===== src/rtl/dfc_vc_receiver.sv =====
// Multi-channel delayed-flow-control link receiver: one shared vld/data link demultiplexed into
// per-channel FIFOs, each with its own registered flow control and srdy/drdy output.
module dfc_vc_receiver #(
  parameter int unsigned width     = 8,
  parameter int unsigned depth     = 8,
  parameter int unsigned channels  = 2,
  parameter int unsigned threshold = 2
) (
  input  logic                                              clk,
  input  logic                                              reset_n,
  input  logic                                              c_vld,
  input  logic [((channels > 1) ? $clog2(channels) : 1)-1:0] c_vc,
  input  logic [width-1:0]                                  c_data,
  output logic [channels-1:0]                               c_fc_n,
  output logic [channels-1:0]                               p_srdy,
  input  logic [channels-1:0]                               p_drdy,
  output logic [channels*width-1:0]                         p_data,
  output logic [channels-1:0]                               ovf
);

  localparam int unsigned VcW  = (channels > 1) ? $clog2(channels) : 1;
  localparam int unsigned PtrW = (depth > 1) ? $clog2(depth) : 1;
  localparam int unsigned CntW = $clog2(depth + 1);

  localparam logic [CntW-1:0] DepthCnt = CntW'(depth);
  localparam logic [CntW-1:0] ThrCnt   = CntW'(threshold);

  logic [width-1:0]                mem_q [channels][depth];
  logic [PtrW-1:0]                 rd_ptr_q [channels];
  logic [PtrW-1:0]                 rd_ptr_d [channels];
  logic [PtrW-1:0]                 wr_ptr_q [channels];
  logic [PtrW-1:0]                 wr_ptr_d [channels];
  logic [CntW-1:0]                 cnt_q [channels];
  logic [CntW-1:0]                 cnt_d [channels];
  logic [CntW-1:0]                 remain [channels];
  logic [channels-1:0][width-1:0]  head_q;
  logic [channels-1:0][width-1:0]  head_d;
  logic [channels-1:0]             srdy_q;
  logic [channels-1:0]             srdy_d;
  logic [channels-1:0]             fc_n_q;
  logic [channels-1:0]             fc_n_d;
  logic [channels-1:0]             ovf_q;
  logic [channels-1:0]             ovf_d;
  logic [channels-1:0]             hit;
  logic [channels-1:0]             full;
  logic [channels-1:0]             push;
  logic [channels-1:0]             pop;

  always_comb begin
    for (int i = 0; i < channels; i++) begin
      pop[i]  = srdy_q[i] & p_drdy[i];
      hit[i]  = c_vld && (c_vc == VcW'(i));
      full[i] = (cnt_q[i] == DepthCnt);
      // A full channel still accepts a beat when its head leaves on the same edge.
      push[i] = hit[i] && (!full[i] || pop[i]);
      ovf_d[i] = ovf_q[i] | (hit[i] & full[i] & ~pop[i]);

      cnt_d[i]    = cnt_q[i] + CntW'(push[i]) - CntW'(pop[i]);
      rd_ptr_d[i] = rd_ptr_q[i] + PtrW'(pop[i]);
      wr_ptr_d[i] = wr_ptr_q[i] + PtrW'(push[i]);
      remain[i]   = cnt_q[i] - CntW'(pop[i]);

      // Next head: the arriving beat if nothing else remains, otherwise the stored entry.
      head_d[i] = head_q[i];
      if (cnt_d[i] != '0) begin
        if (remain[i] == '0) begin
          head_d[i] = c_data;
        end else begin
          head_d[i] = mem_q[i][rd_ptr_d[i]];
        end
      end

      srdy_d[i] = (cnt_d[i] != '0);
      fc_n_d[i] = ((DepthCnt - cnt_d[i]) > ThrCnt);
    end
  end

  always_ff @(posedge clk or negedge reset_n) begin
    if (!reset_n) begin
      for (int i = 0; i < channels; i++) begin
        rd_ptr_q[i] <= '0;
        wr_ptr_q[i] <= '0;
        cnt_q[i]    <= '0;
      end
      head_q <= '0;
      srdy_q <= '0;
      fc_n_q <= '1;
      ovf_q  <= '0;
    end else begin
      for (int i = 0; i < channels; i++) begin
        rd_ptr_q[i] <= rd_ptr_d[i];
        wr_ptr_q[i] <= wr_ptr_d[i];
        cnt_q[i]    <= cnt_d[i];
      end
      head_q <= head_d;
      srdy_q <= srdy_d;
      fc_n_q <= fc_n_d;
      ovf_q  <= ovf_d;
    end
  end

  // Storage needs no reset: entries are only read once the count marks them valid.
  always_ff @(posedge clk) begin
    for (int i = 0; i < channels; i++) begin
      if (push[i]) begin
        mem_q[i][wr_ptr_q[i]] <= c_data;
      end
    end
  end

  assign c_fc_n = fc_n_q;
  assign p_srdy = srdy_q;
  assign p_data = head_q;
  assign ovf    = ovf_q;

endmodule


===== config.mk =====
export PLATFORM = asap7
export DESIGN_NAME = dfc_vc_receiver
export DESIGN_NICKNAME = d
export VERILOG_FILES = /design/src/rtl/dfc_vc_receiver.sv
export SDC_FILE = /design/constraint.sdc
export NUM_CORES = 1
export LEC_CHECK = 0
export BUFFER_PORTS_ARGS = -buffer_cell BUFx2_ASAP7_75t_R
export CORE_ASPECT_RATIO = 1.2
export CORE_MARGIN = 1
export CORE_UTILIZATION = 56
export CORNER = TC
export DETAILED_ROUTE_END_ITERATION = 7
export PLACE_DENSITY = 0.84
export SLEW_MARGIN = 25
export SYNTH_ARGS = -nofsm -noshare
export SYNTH_HDL_FRONTEND = slang
export SYNTH_SLANG_ARGS = --single-unit

===== constraint.sdc =====
# times in ps, capacitances in fF
create_clock -name clk -period 400 [get_ports clk]
set_clock_uncertainty 20 [all_clocks]
set_input_delay 20 -clock clk [delete_from_list [all_inputs] [get_ports clk]]
set_output_delay 20 -clock clk [all_outputs]
set_load 1 [all_outputs]

After elaboration in Yosys (flattened, before gate mapping)

Memories as Yosys holds them, arrays and structs flattened.
Index checks and enable logic that the tools add are counted.

Add/subtract/negate cells: 12
Order comparisons: 8
Equal/unequal tests: 2
Muxes and demuxes: 19
Bitwise gates (word level): 15
Reductions and logical operators: 15

Operators by type and width:

| operator              | count |
|---|---|
| $mux W64              | 4 |
| $mux W8               | 8 |
| $reduce_or A64 Y1     | 1 |
| $bmux W8 S3           | 2 |
| $demux W8 S3          | 2 |
| $ge A4 B4 Y1 const B  | 4 |
| $not A3 Y4            | 4 |
| $sub A4 B1 Y4         | 4 |
| $add A3 B1 Y3         | 4 |
| $add A4 B1 Y4         | 2 |
| $eq A4 B4 Y1 const B  | 2 |
| $gt A4 B2 Y1 const B  | 2 |
| $logic_not A4 Y1      | 2 |
| $lt A4 B1 Y1 const B  | 2 |
| $reduce_bool A4 Y1    | 2 |
| $sub A4 B4 Y4 const A | 2 |
| $and A1 B1 Y1         | 6 |
| $logic_and A1 B1 Y1   | 6 |
| $mux W1               | 3 |
| $not A1 Y1            | 3 |
| $logic_not A1 Y1      | 2 |
| $logic_or A1 B1 Y1    | 2 |
| $or A1 B1 Y1          | 2 |

Flip-flop bits (word level): 42
Memory bits (writable): 128
Bits of input ports: 14
Output and inout port bits: 22
Word-level logic and storage cells: 83
Memories kept: 1

Memory list:

| memory | words | bits a word | rd ports | clocked after Yosys merged registers in | write ports | RTL line | text |
|---|---|---|---|---|---|---|---|
| mem_q  | 2     | 64          | 2        | 0                                       | 1           | 28       | `logic [width-1:0] mem_q [channels][depth];` |

Depth between registers and ports, before layout

Depth in word-level cells: 8
Gate-level depth with buffers: 11

Least setup slack after synthesis

OpenSTA, ideal clock, no wires.

Kind: register to register
Start: register srdy_q[0], in the netlist p_srdy[0]
End: register head_q, in the netlist p_data[0]
Library setup time: 20.0 ps
Arrival time: 360.9 ps
Data required time: 360.0 ps
Setup slack: -0.9 ps
Stages on the path, launching flop included: 10
Path buffers: 1
Clock period less this slack: 400.9 ps
Path through: DFFASRHQNx1 > BUFx6f > INVx2 > AO211x2 > AO21x1 > FAx1 > AO31x2 > AO211x2 > NOR2x1 > OA31x2

RTL lines:

| item                   | RTL line | text |
|---|---|---|
| from (decl)            | 38       | `logic [channels-1:0] srdy_q;` |
| from (signal assigned) | 96       | `srdy_q <= srdy_d;` |
| to (signal assigned)   | 85       | `head_q <= '0;` |
| to (signal assigned)   | 95       | `head_q <= head_d;` |
| to (decl)              | 36       | `logic [channels-1:0][width-1:0] head_q;` |

==> metrics.md <==
| Metric | Value |
|---|---|
| Leakage | 106 nW |
| Overall Global Routing Usage | 0.104 |
| Minimum clock period | 383 ps |
| Chip Height | 18.4 um |
| Starting DRT DRC Count | 175 |
| Clock Sinks | 170 |
| Status | complete, no violations |
| Final Max Slew Viols | 0 |
| Dpl hpwl | 1560 um |
| Final GP Congestion | 0.621 |
| Vias | 8128 |
| First-pass GRT wire length | 3840 um |
| Placed Instances | 1018 |
| Synth Instances | 863 |
| Crit path capture type | register |
| Die Wd | 15.7 um |
| Register area share after synthesis | 0.425 |
| Root Buffer | BUFx4 |
| Post-route setup TNS | 0 ps |
| DRT Pass-1 Iters | 4 |
| Max Fclk | 2610 MHz |
| Cell Rows | 60 |
| Crit path max fanout | 10 |
| Max_slew headroom | 0.394 |
| PortBufs | 35 |
| CTS clk-pin slew, worst paths | 17 ps |
| Worst Path Class, Setup | reg2reg |
| Final nets | 974 |
| FF+latch count, synth | 170 |
| PwrDens | 22000 mW/mm^2 |
| Post-cts sizing count | 0 |
| Clk Latency, worst-skew pair | 85 ps |
| Worst hold slack | 4.01 ps |
| Worst VDD drop | 7.96 mV |
| Synthesized cell area | 125 sq um |
| M2 WL | 818 um |
| Largest net degree at the start of global routing | 43 |
| CTS max path bufs | 2 |
| Top_reg_cell synth | DFFHQNx1 |
| M3 WL | 1280 um |
| Post-synth ARST share | 0.247 |
| Core area | 220 sq um |
| Post-route DRC | 0 |
| Worst-Margin Slew | 194 ps |
| H-tree depth | 4 |
| CTS tree | built |
| Max_cap viols | 0 |
| Die area | 288 sq um |
| WL/cell | 2.21 um |
| Hold WC Path Type | in2reg |
| Final Core Density | 0.624 |
| Antenna cells | 0 |
| Element type at the critical path start | register |
| I/O pins | 36 |
| Vias per std cell | 7.45 |
| Count of final setup violators | 0 |
| Arr. time, crit path | 428 ps |
| Post-synthesis average cell area | 0.145 sq um |
| Hold Fails Final Rpt | 0 |
| Grt ovf | 0 |
| CTS buffer count | 17 |
| Req. time, crit path | 445 ps |
| Share of post-route cells with drive strength above 1 | 0.423 |
| Area Overhead vs Synth | 9.74% |
| Vias in the first global route | 7492 |
| Initial core utilization | 0.569 |
| RSZ-0062 raised after global routing | no |
| Syn. warnings | 1 |
| Post-DRT Antenna Nets | 0 |
| WL final | 2420 um |
| Netlist cell types | 41 |
| M4 Routed Length | 213 um |
| Final std cells w/o fill | 1091 |
| Final period util | 0.957 |
## where the power goes
group | internal (W) | switching (W)
Combinational | 0.000766 | 0.000712
Clock | 0.000212 | 0.000207
Sequential | 0.000956 | 0.000180
## kinds of logic (layout without fill, tap and decap cells)
kind of cell	Yosys count	count (layout)	synth area share
AOI/OAI and AO/OA	330	330	0.320
other	1	42	0.000349
and+or+nand+nor	222	222	0.158
xor gates and xnor gates	13	13	0.0166
adders and majority gates	2	2	0.00326
DFF	170	170	0.425
buffers and inverters	125	192	0.0774
## layer usage
metal  vias to the layer above  share of wire  GRT usage
M7                           -              0          0
M1                        3143              -          -
M4                          68          0.088     0.0212
M6                           0              0          0
M5                           0          0.041     0.0364
M2                        4518           0.34      0.223
M3                         399           0.53      0.223
## sequential cells by signal (all words and copies together) (netlist names)
register,flops
c_fc_n,2
cnt_q,8
mem_q,128
ovf,2
p_data,16
p_srdy,2
rd_ptr_q,6
wr_ptr_q,6
## worst max-delay path, cell delays in order (launching register included)
cell,delay (ps)
DFFASRHQNx1,77
INVx2,17
AO211x2,31
AO21x1,24
FAx1,40
BUFx3,25
AO31x2,20
AO211x2,36
NOR2x2,32
OA31x2,38
## synth_stat cells, types with 3 or more instances
cell type	number	area, sq um
AO211x2	4	0.933
AOI211x1	48	8.40
BUFx2	37	2.70
DFFASRHQNx1	42	15.9
AND2x2	8	0.700
OA211x2	12	1.40
OR2x2	5	0.437
AO21x1	6	0.525
OAI21x1	20	2.33
BUFx3	17	1.49
DFFHQNx1	128	37.3
AO221x1	8	1.17
AND3x1	23	2.01
OA31x2	10	2.19
OA21x2	206	21.0
BUFx6f	13	1.90
NOR2x1	7	0.612
XNOR2x2	11	1.76
OR4x1	9	0.919
NAND2x1	132	11.5
INVx1	48	2.10
BUFx12f	4	1.05
OR3x1	30	2.62
AO32x1	9	1.05
AOI21x1	3	0.350
## worst paths after layout
kind                              from  slack (ps)     endpoint  depth (start not counted)
hold / removal                    c_vc           4       ovf[1]                          5
setup / recovery             p_srdy[0]          17    p_data[4]                          9
max in group asynchronous      reset_n         255    c_fc_n[0]                          5
min in group asynchronous      reset_n           6     cnt_q[0]                          5
hold reg to reg            mem_q[0][2]          45  mem_q[0][2]                          2
setup reg to reg             p_srdy[0]          17    p_data[4]                          9
## what timing repair did
item                                    4_1_cts  5_1_grt
hold buffers                                 39        1
setup buffers                                 0        1
endpoints found under the setup margin        0        8
hold endpoints to repair                    184        1
## placed cells by master (no fill, tap or decap), drive strengths merged
master	n
AND5	1
DFFHQN	128
AO31	2
AO21	6
AO211	4
XOR2	2
OR4	11
OAI21	20
OR2	5
AND2	8
AND4	2
NAND2	133
OA22	1
OAI22	1
AOI211	48
TIEHI	42
CKINVDC	3
DFFASRHQN	42
OA31	10
NOR2	8
INV	62
XNOR2	11
AND3	24
FA	2
OA21	206
BUF	127
AOI21	3
OR3	30
AO32	9
OA211	12
AO221	8
## stage by stage
stage | worst slack, ps | area (sq um) | power [W]
floorplan | 12.4 | 127 | 0.00242
global placement | 22.6 | 129 | 0.00258
detailed placement | 8.42 | 129 | 0.00260
CTS | 0.0186 | 137 | 0.00302
global route | 5.55 | 138 | 0.00313
finish | 17.4 | 138 | 0.00303
## layout make-up
| class | count | area (sq um) |
|---|---|---|
| clock buffer | 20 | 3.79 |
| fill | 998 | 82.8 |
| tap | 120 | 3.50 |
| clock inverter | 12 | 1.88 |
| inverter | 53 | 2.46 |
| tie | 42 | 1.84 |
| multi-input combinational | 567 | 62.5 |
| timing repair buffer | 107 | 8.44 |
| sequential | 170 | 53.2 |
No activity file was read; power rests on OpenSTA's default activity.
